This design was run with modified .lib files in place of the original ASAP7 PDK's. Gate delays, capacitances and power were changed (see the excerpt below), so these are not the results of the original ASAP7. The PDK's .lef, .gds and wire RC files are unchanged.

[config.mk]
export PLATFORM = asap7
export DESIGN_NAME = ram_arbiter
export DESIGN_NICKNAME = d
export VERILOG_FILES = /design/src/rtl/ram_arbiter_pkg.sv /design/src/rtl/ram_arbiter_load_ext.sv /design/src/rtl/ram_arbiter.sv
export SDC_FILE = /design/constraint.sdc
export NUM_CORES = 1
export LEC_CHECK = 0
export ABC_AREA = 0
export ABC_CLOCK_PERIOD_IN_PS = 1737
export BUFFER_PORTS_ARGS = -buffer_cell BUFx4_ASAP7_75t_R
export CAP_MARGIN = 20
export CORE_UTILIZATION = 57
export CORNER = TC
export DETAILED_ROUTE_END_ITERATION = 8
export GPL_ROUTABILITY_DRIVEN = 0
export PLACE_DENSITY = 0.89
export SETUP_SLACK_MARGIN = 40.0
export SYNTH_ARGS = -nofsm -noshare
export SYNTH_HDL_FRONTEND = slang
export SYNTH_SLANG_ARGS = --single-unit
export TC_NLDM_LIB_FILES = /design/modified/asap7sc7p5t_AO_RVT_TT_nldm_211120.lib /design/modified/asap7sc7p5t_INVBUF_RVT_TT_nldm_220122.lib /design/modified/asap7sc7p5t_OA_RVT_TT_nldm_211120.lib /design/modified/asap7sc7p5t_SIMPLE_RVT_TT_nldm_211120.lib /design/modified/asap7sc7p5t_SEQ_RVT_TT_nldm_220123.lib
[constraint.sdc]
# times in ps, capacitances in fF
create_clock -name clk -period 1737 [get_ports clk]
set_input_delay 347.4 -clock clk [delete_from_list [all_inputs] [get_ports clk]]
set_output_delay 347.4 -clock clk [all_outputs]
set_load 0.5 [all_outputs]
[src/rtl/ram_arbiter_pkg.sv]
// Shared widths, access-size encodings and byte-enable decode for the data RAM arbiter.
package ram_arbiter_pkg;

    localparam int unsigned XLEN = 64;
    localparam int unsigned BE_W = XLEN / 8;

    localparam logic [1:0] SIZE_B = 2'd0;
    localparam logic [1:0] SIZE_H = 2'd1;
    localparam logic [1:0] SIZE_W = 2'd2;
    localparam logic [1:0] SIZE_D = 2'd3;

    typedef enum logic {
        PRIO_LS = 1'b0,
        PRIO_IF = 1'b1
    } prio_e;

    // LSB-aligned byte lanes touched by an access of the given size.
    function automatic logic [BE_W-1:0] size_to_be(input logic [1:0] size);
        case (size)
            SIZE_B:  return BE_W'(8'h01);
            SIZE_H:  return BE_W'(8'h03);
            SIZE_W:  return BE_W'(8'h0F);
            default: return BE_W'(8'hFF);
        endcase
    endfunction

endpackage

[src/rtl/ram_arbiter_load_ext.sv]
// Selects the low byte/half/word of raw load data and sign- or zero-extends it.
module ram_arbiter_load_ext
    import ram_arbiter_pkg::*;
(
    input  logic [1:0]      size,
    input  logic            is_unsigned,
    input  logic [XLEN-1:0] raw,
    output logic [XLEN-1:0] data
);

    always_comb begin
        data = raw;
        case (size)
            SIZE_B: data = is_unsigned ? XLEN'(raw[7:0])
                                       : {{(XLEN-8){raw[7]}}, raw[7:0]};
            SIZE_H: data = is_unsigned ? XLEN'(raw[15:0])
                                       : {{(XLEN-16){raw[15]}}, raw[15:0]};
            SIZE_W: data = is_unsigned ? XLEN'(raw[31:0])
                                       : {{(XLEN-32){raw[31]}}, raw[31:0]};
            default: data = raw;
        endcase
    end

endmodule

[src/rtl/ram_arbiter.sv]
// Round-robin arbiter sharing one byte-addressed data RAM between instruction fetch
// and load/store, with range checking and a one-cycle registered response.
module ram_arbiter
    import ram_arbiter_pkg::*;
#(
    parameter int unsigned SIZE = 1024
) (
    input  logic            clk,
    input  logic            rst,

    input  logic            if_req_valid_i,
    output logic            if_req_ready_o,
    input  logic [XLEN-1:0] if_addr_i,
    output logic            if_rsp_valid_o,
    output logic [XLEN-1:0] if_rsp_data_o,
    output logic            if_rsp_err_o,

    input  logic            ls_req_valid_i,
    output logic            ls_req_ready_o,
    input  logic [XLEN-1:0] ls_addr_i,
    input  logic            ls_wen_i,
    input  logic [1:0]      ls_size_i,
    input  logic            ls_unsigned_i,
    input  logic [XLEN-1:0] ls_wdata_i,
    output logic            ls_rsp_valid_o,
    output logic [XLEN-1:0] ls_rsp_data_o,
    output logic            ls_rsp_err_o,

    output logic [XLEN-1:0] ram_addr_o,
    output logic            ram_wen_o,
    output logic [BE_W-1:0] ram_byte_en_o,
    output logic [XLEN-1:0] ram_wdata_o,
    output logic            ram_ren_o,
    input  logic [XLEN-1:0] ram_rdata_i
);

    // One extra bit so addr + 8 cannot wrap past the top of the address space.
    localparam int unsigned    AW    = XLEN + 1;
    localparam logic [AW-1:0]  LIMIT = AW'(SIZE);

    prio_e           prio_q;
    prio_e           prio_d;
    logic            grant_if;
    logic            grant_ls;
    logic            accept_if;
    logic            accept_ls;
    logic [XLEN-1:0] req_addr;
    logic            in_range;

    logic            if_rsp_valid_q;
    logic            if_rsp_err_q;
    logic [XLEN-1:0] if_rsp_data_q;
    logic            ls_rsp_valid_q;
    logic            ls_rsp_err_q;
    logic [XLEN-1:0] ls_rsp_raw_q;
    logic [1:0]      ls_rsp_size_q;
    logic            ls_rsp_unsigned_q;
    logic [XLEN-1:0] ls_ext_data;

    always_ff @(posedge clk) begin
        if (rst) begin
            prio_q <= PRIO_LS;
        end else begin
            prio_q <= prio_d;
        end
    end

    // Conflicts go to the priority holder and hand priority over; lone requests leave it alone.
    always_comb begin
        prio_d   = prio_q;
        grant_if = 1'b0;
        grant_ls = 1'b0;
        if (if_req_valid_i && ls_req_valid_i) begin
            if (prio_q == PRIO_IF) begin
                grant_if = 1'b1;
                prio_d   = PRIO_LS;
            end else begin
                grant_ls = 1'b1;
                prio_d   = PRIO_IF;
            end
        end else if (if_req_valid_i) begin
            grant_if = 1'b1;
        end else if (ls_req_valid_i) begin
            grant_ls = 1'b1;
        end
    end

    assign if_req_ready_o = grant_if & ~rst;
    assign ls_req_ready_o = grant_ls & ~rst;
    assign accept_if      = if_req_valid_i & if_req_ready_o;
    assign accept_ls      = ls_req_valid_i & ls_req_ready_o;

    assign req_addr = accept_if ? if_addr_i : ls_addr_i;
    assign in_range = ({1'b0, req_addr} + AW'(8)) <= LIMIT;

    assign ram_addr_o  = req_addr;
    assign ram_wdata_o = ls_wdata_i;
    assign ram_ren_o   = (accept_if | (accept_ls & ~ls_wen_i)) & in_range;
    assign ram_wen_o   = accept_ls & ls_wen_i & in_range;

    always_comb begin
        ram_byte_en_o = '0;
        if (accept_if) begin
            ram_byte_en_o = '1;
        end else if (accept_ls) begin
            ram_byte_en_o = size_to_be(ls_size_i);
        end
    end

    // Response registers; stores and rejected accesses capture zero data.
    always_ff @(posedge clk) begin
        if (rst) begin
            if_rsp_valid_q    <= 1'b0;
            if_rsp_err_q      <= 1'b0;
            if_rsp_data_q     <= '0;
            ls_rsp_valid_q    <= 1'b0;
            ls_rsp_err_q      <= 1'b0;
            ls_rsp_raw_q      <= '0;
            ls_rsp_size_q     <= SIZE_D;
            ls_rsp_unsigned_q <= 1'b0;
        end else begin
            if_rsp_valid_q <= accept_if;
            ls_rsp_valid_q <= accept_ls;
            if (accept_if) begin
                if_rsp_err_q  <= ~in_range;
                if_rsp_data_q <= in_range ? ram_rdata_i : '0;
            end
            if (accept_ls) begin
                ls_rsp_err_q      <= ~in_range;
                ls_rsp_raw_q      <= (in_range && !ls_wen_i) ? ram_rdata_i : '0;
                ls_rsp_size_q     <= ls_size_i;
                ls_rsp_unsigned_q <= ls_unsigned_i;
            end
        end
    end

    ram_arbiter_load_ext u_load_ext (
        .size        (ls_rsp_size_q),
        .is_unsigned (ls_rsp_unsigned_q),
        .raw         (ls_rsp_raw_q),
        .data        (ls_ext_data)
    );

    // A response still pending when reset arrives is masked for that cycle, then cleared.
    assign if_rsp_valid_o = if_rsp_valid_q & ~rst;
    assign if_rsp_err_o   = if_rsp_err_q & ~rst;
    assign if_rsp_data_o  = if_rsp_data_q & {XLEN{~rst}};
    assign ls_rsp_valid_o = ls_rsp_valid_q & ~rst;
    assign ls_rsp_err_o   = ls_rsp_err_q & ~rst;
    assign ls_rsp_data_o  = ls_ext_data & {XLEN{~rst}};

endmodule

[asap7_excerpts/config.mk]
# Excerpt of asap7/config.mk
# A value set with ?= is a default, which the design's own settings replace.
export DONT_USE_CELLS          = *x1p*_ASAP7* *xp*_ASAP7*
export DONT_USE_CELLS          += SDF* ICG*
export MIN_ROUTING_LAYER       ?= M2
export MIN_CLK_ROUTING_LAYER   ?= M4
export MAX_ROUTING_LAYER       ?= M7
[asap7_excerpts/tech.lef]
# Excerpt of asap7/lef/asap7_tech_1x_201209.lef
LAYER M1
  TYPE ROUTING ;
  DIRECTION VERTICAL ;
  PITCH 0.036 ;
  WIDTH 0.018 ;
END M1
LAYER M2
  TYPE ROUTING ;
  DIRECTION HORIZONTAL ;
  WIDTH 0.018 ;
  PITCH 0.045 0.036 ;
END M2
LAYER M3
  TYPE ROUTING ;
  DIRECTION VERTICAL ;
  PITCH 0.036 ;
  WIDTH 0.018 ;
END M3
LAYER M4
  TYPE ROUTING ;
  DIRECTION HORIZONTAL ;
  PITCH 0.048 ;
  WIDTH 0.024 ;
END M4
LAYER M5
  TYPE ROUTING ;
  DIRECTION VERTICAL ;
  PITCH 0.048 ;
  WIDTH 0.024 ;
END M5
LAYER M6
  TYPE ROUTING ;
  DIRECTION HORIZONTAL ;
  PITCH 0.064 ;
  WIDTH 0.032 ;
END M6
LAYER M7
  TYPE ROUTING ;
  DIRECTION VERTICAL ;
  PITCH 0.064 ;
  WIDTH 0.032 ;
  TYPE ROUTING ;
  DIRECTION VERTICAL ;
END M7
# Excerpt of asap7/lef/asap7sc7p5t_28_R_1x_220121a.lef
SITE asap7sc7p5t
  CLASS CORE ;
  SIZE 0.054 BY 0.270 ;
END asap7sc7p5t
[asap7_excerpts/setRC.tcl]
# Excerpt of asap7/setRC.tcl
# kohm/um and fF/um, for estimates until the routed wires are extracted.
set_layer_rc -layer M2 -resistance 4.62311E-02 -capacitance 1.84542E-01
set_layer_rc -layer M3 -resistance 3.63251E-02 -capacitance 1.53955E-01
set_layer_rc -layer M4 -resistance 2.03083E-02 -capacitance 1.89434E-01
set_layer_rc -layer M5 -resistance 1.93005E-02 -capacitance 1.71593E-01
set_layer_rc -layer M6 -resistance 1.18619E-02 -capacitance 1.76146E-01
set_layer_rc -layer M7 -resistance 1.25311E-02 -capacitance 1.47030E-01
set_wire_rc -signal -resistance 3.23151E-02 -capacitance 1.73323E-01
set_wire_rc -clock -resistance 5.13971E-02 -capacitance 1.44549E-01
[asap7_excerpts/modified/cells.lib]
/* Modified .lib (not the original ASAP7 values) */
/* An excerpt, not the whole library; the values are the modified ones that the flow read. It holds,
   for a selection of cell families, the type with the most total area after synthesis. It also
   covers part of the worst setup path after layout. Some of that path's arcs have their delay
   table, with only the index points near the path's slews and loads. Where several tables fit an
   arc's edges, the slowest sets its delay; tables that set no delay on this path are left out. The
   other tables are samples, cut to their first index points. All files have the units and
   conditions of the first. Other cells, attributes and tables are omitted. */
/* /design/modified/asap7sc7p5t_AO_RVT_TT_nldm_211120.lib (modified) */
library (asap7sc7p5t_AO_RVT_TT_nldm_211120) {
  delay_model : table_lookup;
  capacitive_load_unit (1,ff);
  leakage_power_unit : "1pW";
  time_unit : "1ps";
  voltage_unit : "1V";
  nom_voltage : 0.7;
  lu_table_template (delay_template_7x7_x1) {
    variable_1 : input_net_transition;
    variable_2 : total_output_net_capacitance;
  }
  cell (AO21x2_ASAP7_75t_R) {
    area : 0.10206;
    leakage_power () {
      value : 256.09;
    }
    pin (Y) {
      direction : output;
      function : "(A1 * A2) + (B)";
      timing () {
        related_pin : "A1";
        timing_sense : positive_unate;
        timing_type : combinational;
        cell_rise (delay_template_7x7_x1) {
          index_1 ("5, 10");
          index_2 ("1.44, 2.88");
          values ( \
            "13.7933, 16.2819", \
            "14.5725, 17.0568" \
          );
        }
      }
    }
    pin (A1) {
      direction : input;
      capacitance : 0.556339;
    }
    pin (A2) {
      direction : input;
      capacitance : 0.5718;
    }
    pin (B) {
      direction : input;
      capacitance : 0.572446;
    }
  }
}
/* /design/modified/asap7sc7p5t_INVBUF_RVT_TT_nldm_220122.lib (modified) */
library (asap7sc7p5t_INVBUF_RVT_TT_nldm_211120) {
  lu_table_template (delay_template_7x7_x1) {
    variable_1 : input_net_transition;
    variable_2 : total_output_net_capacitance;
  }
  cell (BUFx2_ASAP7_75t_R) {
    area : 0.0729;
    leakage_power () {
      value : 238.745;
    }
    pin (Y) {
      direction : output;
      function : "A";
    }
    pin (A) {
      direction : input;
      capacitance : 0.470166;
    }
  }
  cell (BUFx4_ASAP7_75t_R) {
    area : 0.10206;
    pin (Y) {
      direction : output;
      function : "A";
      timing () {
        related_pin : "A";
        timing_sense : positive_unate;
        timing_type : combinational;
        cell_fall (delay_template_7x7_x1) {
          index_1 ("5, 10");
          index_2 ("23.04, 46.08, 92.16");
          values ( \
            "30.861, 43.7351, 69.006", \
            "31.9839, 44.8656, 70.1591" \
          );
        }
      }
    }
    pin (A) {
      direction : input;
      capacitance : 0.474101;
    }
  }
  cell (INVx1_ASAP7_75t_R) {
    area : 0.04374;
    leakage_power () {
      value : 54.2283;
    }
    pin (Y) {
      direction : output;
      function : "!A";
    }
    pin (A) {
      direction : input;
      capacitance : 0.706718;
    }
  }
  cell (INVx2_ASAP7_75t_R) {
    area : 0.05832;
    pin (Y) {
      direction : output;
      function : "!A";
      timing () {
        related_pin : "A";
        timing_sense : negative_unate;
        timing_type : combinational;
        cell_rise (delay_template_7x7_x1) {
          index_1 ("80, 160");
          index_2 ("2.88, 5.76");
          values ( \
            "19.8871, 27.8132", \
            "26.9993, 38.152" \
          );
        }
      }
    }
    pin (A) {
      direction : input;
      capacitance : 1.3598;
    }
  }
}
/* /design/modified/asap7sc7p5t_OA_RVT_TT_nldm_211120.lib (modified) */
library (asap7sc7p5t_OA_RVT_TT_nldm_211120) {
  lu_table_template (delay_template_7x7_x1) {
    variable_1 : input_net_transition;
    variable_2 : total_output_net_capacitance;
  }
  cell (OA21x2_ASAP7_75t_R) {
    area : 0.10206;
    leakage_power () {
      value : 202.717;
    }
    pin (Y) {
      direction : output;
      function : "(A1 * B) + (A2 * B)";
      timing () {
        related_pin : "A1";
        timing_sense : positive_unate;
        timing_type : combinational;
        cell_rise (delay_template_7x7_x1) {
          index_1 ("5, 10");
          index_2 ("1.44, 2.88, 5.76");
          values ( \
            "12.6209, 14.8276, 18.6577", \
            "13.531, 15.7361, 19.5614" \
          );
        }
      }
    }
    pin (A1) {
      direction : input;
      capacitance : 0.671168;
    }
    pin (A2) {
      direction : input;
      capacitance : 0.707718;
    }
    pin (B) {
      direction : input;
      capacitance : 0.692911;
    }
  }
}
/* /design/modified/asap7sc7p5t_SIMPLE_RVT_TT_nldm_211120.lib (modified) */
library (asap7sc7p5t_SIMPLE_RVT_TT_nldm_211120) {
  lu_table_template (delay_template_7x7_x1) {
    variable_1 : input_net_transition;
    variable_2 : total_output_net_capacitance;
  }
  power_lut_template (power_template_7x7_x1) {
    variable_1 : input_transition_time;
    variable_2 : total_output_net_capacitance;
  }
  cell (AND4x1_ASAP7_75t_R) {
    area : 0.10206;
    leakage_power () {
      value : 120.687;
    }
    pin (Y) {
      direction : output;
      function : "(A * B * C * D)";
      internal_power () {
        related_pin : "D";
        rise_power (power_template_7x7_x1) {
          index_1 ("5, 10");
          index_2 ("0.72, 1.44, 2.88");
          values ( \
            "0.120501, 0.124767, 0.130342", \
            "0.116694, 0.120841, 0.126323" \
          );
        }
      }
    }
    pin (A) {
      direction : input;
      capacitance : 0.648136;
    }
    pin (B) {
      direction : input;
      capacitance : 0.602248;
    }
    pin (C) {
      direction : input;
      capacitance : 0.598741;
    }
    pin (D) {
      direction : input;
      capacitance : 0.618879;
    }
  }
  cell (AND5x1_ASAP7_75t_R) {
    area : 0.11664;
    pin (Y) {
      direction : output;
      function : "(A * B * C * D * E)";
      timing () {
        related_pin : "B";
        timing_sense : positive_unate;
        timing_type : combinational;
        cell_rise (delay_template_7x7_x1) {
          index_1 ("20, 40, 80");
          index_2 ("5.76, 11.52, 23.04");
          values ( \
            "47.84, 66.4308, 102.522", \
            "51.3445, 69.9464, 106.033", \
            "57.1586, 75.9333, 112.046" \
          );
        }
      }
    }
    pin (A) {
      direction : input;
      capacitance : 0.561845;
    }
    pin (B) {
      direction : input;
      capacitance : 0.509752;
    }
    pin (C) {
      direction : input;
      capacitance : 0.50874;
    }
    pin (D) {
      direction : input;
      capacitance : 0.510309;
    }
    pin (E) {
      direction : input;
      capacitance : 0.550476;
    }
  }
  cell (NAND2x1_ASAP7_75t_R) {
    area : 0.08748;
    leakage_power () {
      value : 143.24;
    }
    pin (Y) {
      direction : output;
      function : "(!A) + (!B)";
      timing () {
        related_pin : "A";
        timing_sense : negative_unate;
        timing_type : combinational;
        cell_rise (delay_template_7x7_x1) {
          index_1 ("5, 10");
          index_2 ("0.72, 1.44, 2.88");
          values ( \
            "6.4338, 8.27161, 11.8561", \
            "7.49735, 9.39548, 12.968" \
          );
        }
      }
    }
    pin (A) {
      direction : input;
      capacitance : 0.891165;
    }
    pin (B) {
      direction : input;
      capacitance : 0.891298;
    }
  }
  cell (NOR2x1_ASAP7_75t_R) {
    area : 0.08748;
    leakage_power () {
      value : 85.3453;
    }
    pin (Y) {
      direction : output;
      function : "(!A * !B)";
      timing () {
        related_pin : "A";
        timing_sense : negative_unate;
        timing_type : combinational;
        cell_rise (delay_template_7x7_x1) {
          index_1 ("5, 10, 20");
          index_2 ("0.72, 1.44");
          values ( \
            "7.12204, 9.27502", \
            "8.27587, 10.4459", \
            "10.1078, 12.5224" \
          );
        }
      }
      internal_power () {
        related_pin : "B";
        rise_power (power_template_7x7_x1) {
          index_1 ("5, 10, 20");
          index_2 ("0.72, 1.44, 2.88");
          values ( \
            "0.435635, 0.444172, 0.450307", \
            "0.421823, 0.43496, 0.438605", \
            "0.41234, 0.41934, 0.427118" \
          );
        }
      }
    }
    pin (A) {
      direction : input;
      capacitance : 1.09148;
    }
    pin (B) {
      direction : input;
      capacitance : 1.10873;
    }
  }
  cell (OR2x2_ASAP7_75t_R) {
    area : 0.08748;
    pin (Y) {
      direction : output;
      function : "(A) + (B)";
      timing () {
        related_pin : "A";
        timing_sense : positive_unate;
        timing_type : combinational;
        cell_rise (delay_template_7x7_x1) {
          index_1 ("20, 40");
          index_2 ("5.76, 11.52, 23.04");
          values ( \
            "31.3495, 42.2829, 63.8362", \
            "37.0039, 47.958, 69.5059" \
          );
        }
      }
    }
    pin (A) {
      direction : input;
      capacitance : 0.46618;
    }
    pin (B) {
      direction : input;
      capacitance : 0.479103;
    }
  }
  cell (OR4x1_ASAP7_75t_R) {
    area : 0.10206;
    leakage_power () {
      value : 85.2738;
    }
    pin (Y) {
      direction : output;
      function : "(A) + (B) + (C) + (D)";
    }
    pin (A) {
      direction : input;
      capacitance : 0.548481;
    }
    pin (B) {
      direction : input;
      capacitance : 0.507707;
    }
    pin (C) {
      direction : input;
      capacitance : 0.503955;
    }
    pin (D) {
      direction : input;
      capacitance : 0.521853;
    }
  }
  cell (XNOR2x1_ASAP7_75t_R) {
    area : 0.17496;
    pin (Y) {
      direction : output;
      function : "(A * B) + (!A * !B)";
      timing () {
        related_pin : "B";
        timing_sense : positive_unate;
        timing_type : combinational;
        when : "A";
        cell_rise (delay_template_7x7_x1) {
          index_1 ("10, 20, 40");
          index_2 ("0.72, 1.44");
          values ( \
            "16.819, 18.523", \
            "18.7196, 20.3832", \
            "21.7805, 23.517" \
          );
        }
      }
    }
    pin (A) {
      direction : input;
      capacitance : 1.3676;
    }
    pin (B) {
      direction : input;
      capacitance : 1.36472;
    }
  }
  cell (XNOR2x2_ASAP7_75t_R) {
    area : 0.16038;
    leakage_power () {
      value : 255.46;
    }
    pin (Y) {
      direction : output;
      function : "(A * B) + (!A * !B)";
    }
    pin (A) {
      direction : input;
      capacitance : 0.87539;
    }
    pin (B) {
      direction : input;
      capacitance : 0.846313;
    }
  }
}
/* /design/modified/asap7sc7p5t_SEQ_RVT_TT_nldm_220123.lib (modified) */
library (asap7sc7p5t_SEQ_RVT_TT_nldm_220123) {
  lu_table_template (delay_template_7x7) {
    variable_1 : input_net_transition;
    variable_2 : total_output_net_capacitance;
  }
  power_lut_template (passive_power_template_7x1) {
    variable_1 : input_transition_time;
  }
  cell (DFFHQNx1_ASAP7_75t_R) {
    area : 0.2916;
    leakage_power () {
      value : 220.548;
    }
    pin (QN) {
      direction : output;
      function : "IQN";
      timing () {
        related_pin : "CLK";
        timing_sense : non_unate;
        timing_type : rising_edge;
        cell_rise (delay_template_7x7) {
          index_1 ("5, 10");
          index_2 ("0.72, 1.44, 2.88");
          values ( \
            "36.5708, 40.3716, 46.562", \
            "37.9168, 41.722, 47.9137" \
          );
        }
      }
    }
    pin (CLK) {
      direction : input;
      capacitance : 0.394031;
      internal_power () {
        when : "(!D * !QN)";
        fall_power (passive_power_template_7x1) {
          index_1 ("5, 10, 20");
          values ( \
            "1.02717, 1.02102, 1.01047" \
          );
        }
      }
    }
    pin (D) {
      direction : input;
      capacitance : 0.463822;
    }
    ff (IQN,IQNN) {
      clocked_on : "CLK";
      next_state : "!D";
    }
  }
}
# results with the modified .lib
-- The excerpt's cells in the synthesized netlist
- instances and area (library cell ; number ; area (µm²)):
    DFFHQNx1 ; 136 ; 39.658
    AND4x1 ; 207 ; 21.126
    NOR2x1 ; 189 ; 16.534
    BUFx2 ; 223 ; 16.257
    AO21x2 ; 100 ; 10.206
    NAND2x1 ; 110 ; 9.623
    OA21x2 ; 54 ; 5.511
    XNOR2x2 ; 33 ; 5.293
    INVx1 ; 106 ; 4.636
    OR4x1 ; 32 ; 3.266
    AND5x1 ; 25 ; 2.916
    OR2x2 ; 16 ; 1.400
    XNOR2x1 ; 2 ; 0.350
    INVx2 ; 3 ; 0.175
    other types (32) ; 456 ; 53.319
    all cells ; 1692 ; 190.269

-- Worst setup path after layout, arc by arc
Loads are pin plus wire capacitance. Wire resistance can move a delay away from a plain table lookup.
- path kind: input to output
- input arrival: 347.4 ps
- arc by arc (library cell ; pins ; edge in and out ; wire delay to the input (ps) ; slew at the input (ps) ; output load (fF) ; arc delay (ps) ; arrival at the output (ps)):
    BUFx4 ; A->Y ; fall->fall ; 0.0 ; 0.1 ; 85.06 ; 41.0 ; 388.4
    INVx2 ; A->Y ; fall->rise ; 19.4 ; 129.8 ; 4.91 ; 31.2 ; 439.0
    BUFx3 ; A->Y ; rise->rise ; 0.2 ; 39.1 ; 54.56 ; 44.5 ; 483.8
    AND4x1 ; B->Y ; rise->rise ; 30.4 ; 153.3 ; 3.22 ; 50.2 ; 564.4
    OR2x2 ; A->Y ; rise->rise ; 0.1 ; 30.6 ; 9.45 ; 40.7 ; 605.3
    AND5x1 ; B->Y ; rise->rise ; 1.5 ; 45.2 ; 1.45 ; 38.1 ; 644.9
    AND5x2 ; E->Y ; rise->rise ; 0.2 ; 18.0 ; 2.45 ; 35.3 ; 680.4
    XNOR2x1 ; B->Y ; rise->rise ; 0.2 ; 16.6 ; 0.68 ; 18.0 ; 698.6
    AND5x1 ; C->Y ; rise->rise ; 0.1 ; 16.2 ; 0.93 ; 32.8 ; 731.5
    AND4x1 ; A->Y ; rise->rise ; 0.1 ; 14.3 ; 26.50 ; 103.1 ; 834.7
    AND2x2 ; B->Y ; rise->rise ; 4.1 ; 199.3 ; 2.05 ; 38.7 ; 877.5
    AND4x2 ; C->Y ; rise->rise ; 0.3 ; 15.3 ; 1.66 ; 30.0 ; 907.8
    BUFx4 ; A->Y ; rise->rise ; 0.3 ; 15.7 ; 0.83 ; 16.5 ; 924.7
- data arrival time: 924.8 ps
- required time: 1389.6 ps
- path slack: 464.8 ps

# results with the modified .lib
==> flow_summary.yaml <==
run_status:
  outcome: "completed"
timing:
  rsz0062_at_grt: "false"
  period_share: 0.732
  tns_ps: 0
  relSlewSlack: 0.0847
  setup_violations: 0
  drv_slew: 0
  hold_viol: 0
  fmax_mhz: 786
  fin_crit_ps: 1272
  skew_ps: 3.34
  worstMarginPinSlew_ps: 293
clock_tree:
  postCtsHoldBufs: 0
  clk_pin_slew_ps: 10
  clock_latency_ps: 51
  h-tree-depth: 4
  cts_tree: "built"
  cts_buffers: 17
  postCtsSetupBuffers: 0
  clock_path_buffers: 2
  cts_sinks: 136
  ctsResizeCount: 0
  cts-root-buf: "BUFx4"
min_path:
  worst_hold_startpoint: "ls_rsp_err_q"
  hold_depth: 2
  hp-class: "register to register"
yosys:
  synth.distinct_cells: 46
  syn_avg_cell_area_um2: 0.112
  syn-num-nets: 1956
  synthAdderAreaFrac: 0
  async_flop_share: 0
  syn_inst: 1692
  ys.flop_type: "DFFHQNx1"
  ys_seq_area_frac: 0.208
  synth_xor_area_frac: 0.0549
  synth_simple_gate_area_share: 0.385
  synth_compound_area_frac: 0.226
  netlist_area_um2: 190
  synth_comb_area_leader: "simple AND/OR/NAND/NOR gates"
  yosys_warnings: 1
  synth_seq_cells: 136
final_layout:
  drive_gt1_frac: 0.437
  areaGrowthSynthToFinish_pct: 17.3
  final_common_cell: "BUFx4"
  nNetsFinal: 2141
  layout_common_cells: "408 x BUFx4, 207 x AND4x1, 189 x NOR2x1"
  finalInstanceArea_um2: 223
  antennaDiodeCount: 0
place:
  place_area_um2: 218
  hpwl_mm: 4.20
  port_buffers: 407
grt:
  grt_pass1_wl_mm: 8.13
  grt.total_usage: 0.155
  grt_pass1_vias: 15100
  grt.overflow.total: 0
  grt_start_max_net_pins: 145
pwr:
  p_leak_nw: 312
  ir_drop_mv: 0.972
  power.density_nw_per_um2: 1820
critical_path:
  critPathKind: "input pin to primary output"
  path_buf_inv: 4
  ff2ff_path_depth: 12
  crit_cells: 13
  cp.required_ps: 1390
  r2r_start: "prio_q"
  critPathMaxFanout: 76
  path_delay_family: "simple AND/OR/NAND/NOR gates"
  crit_arrival_ps: 925
  critPathSlowestCell: "AND4x1"
  critPathCaptureType: "primary output"
  cp-startpoint: "rst"
  reg2reg_slack_ps: 1035
  cp_cell_sequence: "BUFx4 -> INVx2 -> BUFx3 -> AND4x1 -> OR2x2 -> AND5x1 -> AND5x2 -> XNOR2x1 -> AND5x1 -> AND4x1 -> AND2x2 -> AND4x2 -> BUFx4"
  worstSetupStartpointType: "input pin"
  cp_slowest_stage_delay_ps: 103
route:
  route.detailed.drc: 0
  drtIter0Drc: 423
  vias: 17100
  routed_wl_mm: 5.52
  wl_m3_mm: 2.49
  firstDrtPassIters: 4
  drtAntennaViolNets: 0
  drt-m2-wl_mm: 1.71
  routedWlPerCell_um: 2.73
  wl_m4_mm: 1.02
  post_drt_via_cell_ratio: 8.43
floorplanning:
  ios: 536
  dieArea_um2: 411
  dieWidth_um: 20.3
  die_y_um: 20.3
  core_um2: 329
  rows: 67
  start_util: 0.578
job:
  maxCapViolCount: 0
[through the flow]
stage | power [mW] | util | hold slack [ps] | instances | worst slack, ps
after floorplan | 0.234 | - | 49.2 | 1692 | 699
after global placement | 0.263 | 0.661 | 49.5 | 1992 | 488
after detailed placement | 0.264 | 0.661 | 51.0 | 1992 | 482
after CTS | 0.406 | 0.678 | 51.4 | 2024 | 481
after global routing | 0.411 | 0.678 | 52.6 | 2024 | 453
final | 0.407 | 0.678 | 51.3 | 2024 | 465
[power breakdown]
| part | total (mW) | leakage, nW | internal (mW) | switching [mW] |
|---|---|---|---|---|
| logic | 0.0913 | 271 | 0.0558 | 0.0352 |
| clock network | 0.146 | 12.9 | 0.106 | 0.0399 |
| registers | 0.170 | 28.6 | 0.169 | 0.000796 |
| total | 0.407 | 312 | 0.331 | 0.0758 |
[cell usage after synthesis (all sizes together) (2+ instances only)]
cell type  count  area [µm²]
XNOR2         35        5.64
BUF          252        19.2
OR2           16        1.40
OA211          4       0.467
AND5          27        3.50
OR4           32        3.27
OA21          54        5.51
AO31          24        5.60
NAND2        111        9.77
AOI21         28        3.27
AO21         202        19.1
AND3          52        4.55
AND4         209        21.4
AO22          11        1.46
XOR2          30        4.81
AOI22          9        1.31
OR5           21        2.45
OA31          14        3.06
OAI22          6       0.875
INV          109        4.81
OAI21          5       0.583
OR3           10       0.875
NOR3           5       0.933
DFFHQN       136        39.7
AND2          81        7.14
NOR2         189        16.5
AOI211         2       0.350
NAND3          9        1.44
OA22           5       0.729
[area by class of cell]
type	count	area (µm²)
Sequential cell	136	39.7
Inverter	109	4.83
Multi-Input combinational cell	1195	127
Clock buffer	20	4.32
Tap cell	134	3.91
Timing Repair Buffer	418	42.6
Clock inverter	12	1.34
Fill cell	1684	106
[sequential cells by signal, indices dropped and copies added, names as in the netlist]
signal,cells
if_rsp_err_q,1
if_rsp_valid_q,1
prio_q,1
ls_rsp_raw_q,64
ls_rsp_unsigned_q,1
ls_rsp_size_q,2
if_rsp_data_q,64
ls_rsp_err_q,1
ls_rsp_valid_q,1
[final timing paths]
kind,end
worst max-delay path,ram_wen_o
worst min-delay path,ls_rsp_err_q
worst max register to register,ls_rsp_raw_q[9]
worst min register to register,ls_rsp_err_q
[worst min-delay path: cells and delay by family (launching register included)]
kind,cells,cell delay (ps)
flip-flops,1,38
AO/OA/AOI/OAI,1,13
AND/OR/NAND/NOR,1,9
[cell families (layout without fill, tap and decap cells)]
kind of cell | count (synthesis) | count (layout)
AND/OR/NAND/NOR | 762 | 762
AO/OA/AOI/OAI | 368 | 368
buffers and inverters | 361 | 559
flip-flops | 136 | 136
XOR/XNOR | 65 | 65
[routing by layer]
layer | vias to the layer above | share of wire | global-route usage
M7 | - | 0 | 0
M6 | 0 | 0.0040 | 0.00753
M5 | 60 | 0.051 | 0.0440
M4 | 351 | 0.18 | 0.0709
M3 | 1721 | 0.45 | 0.292
M2 | 8686 | 0.31 | 0.346
M1 | 6247 | - | -
Power figures use the tool's default switching activity.
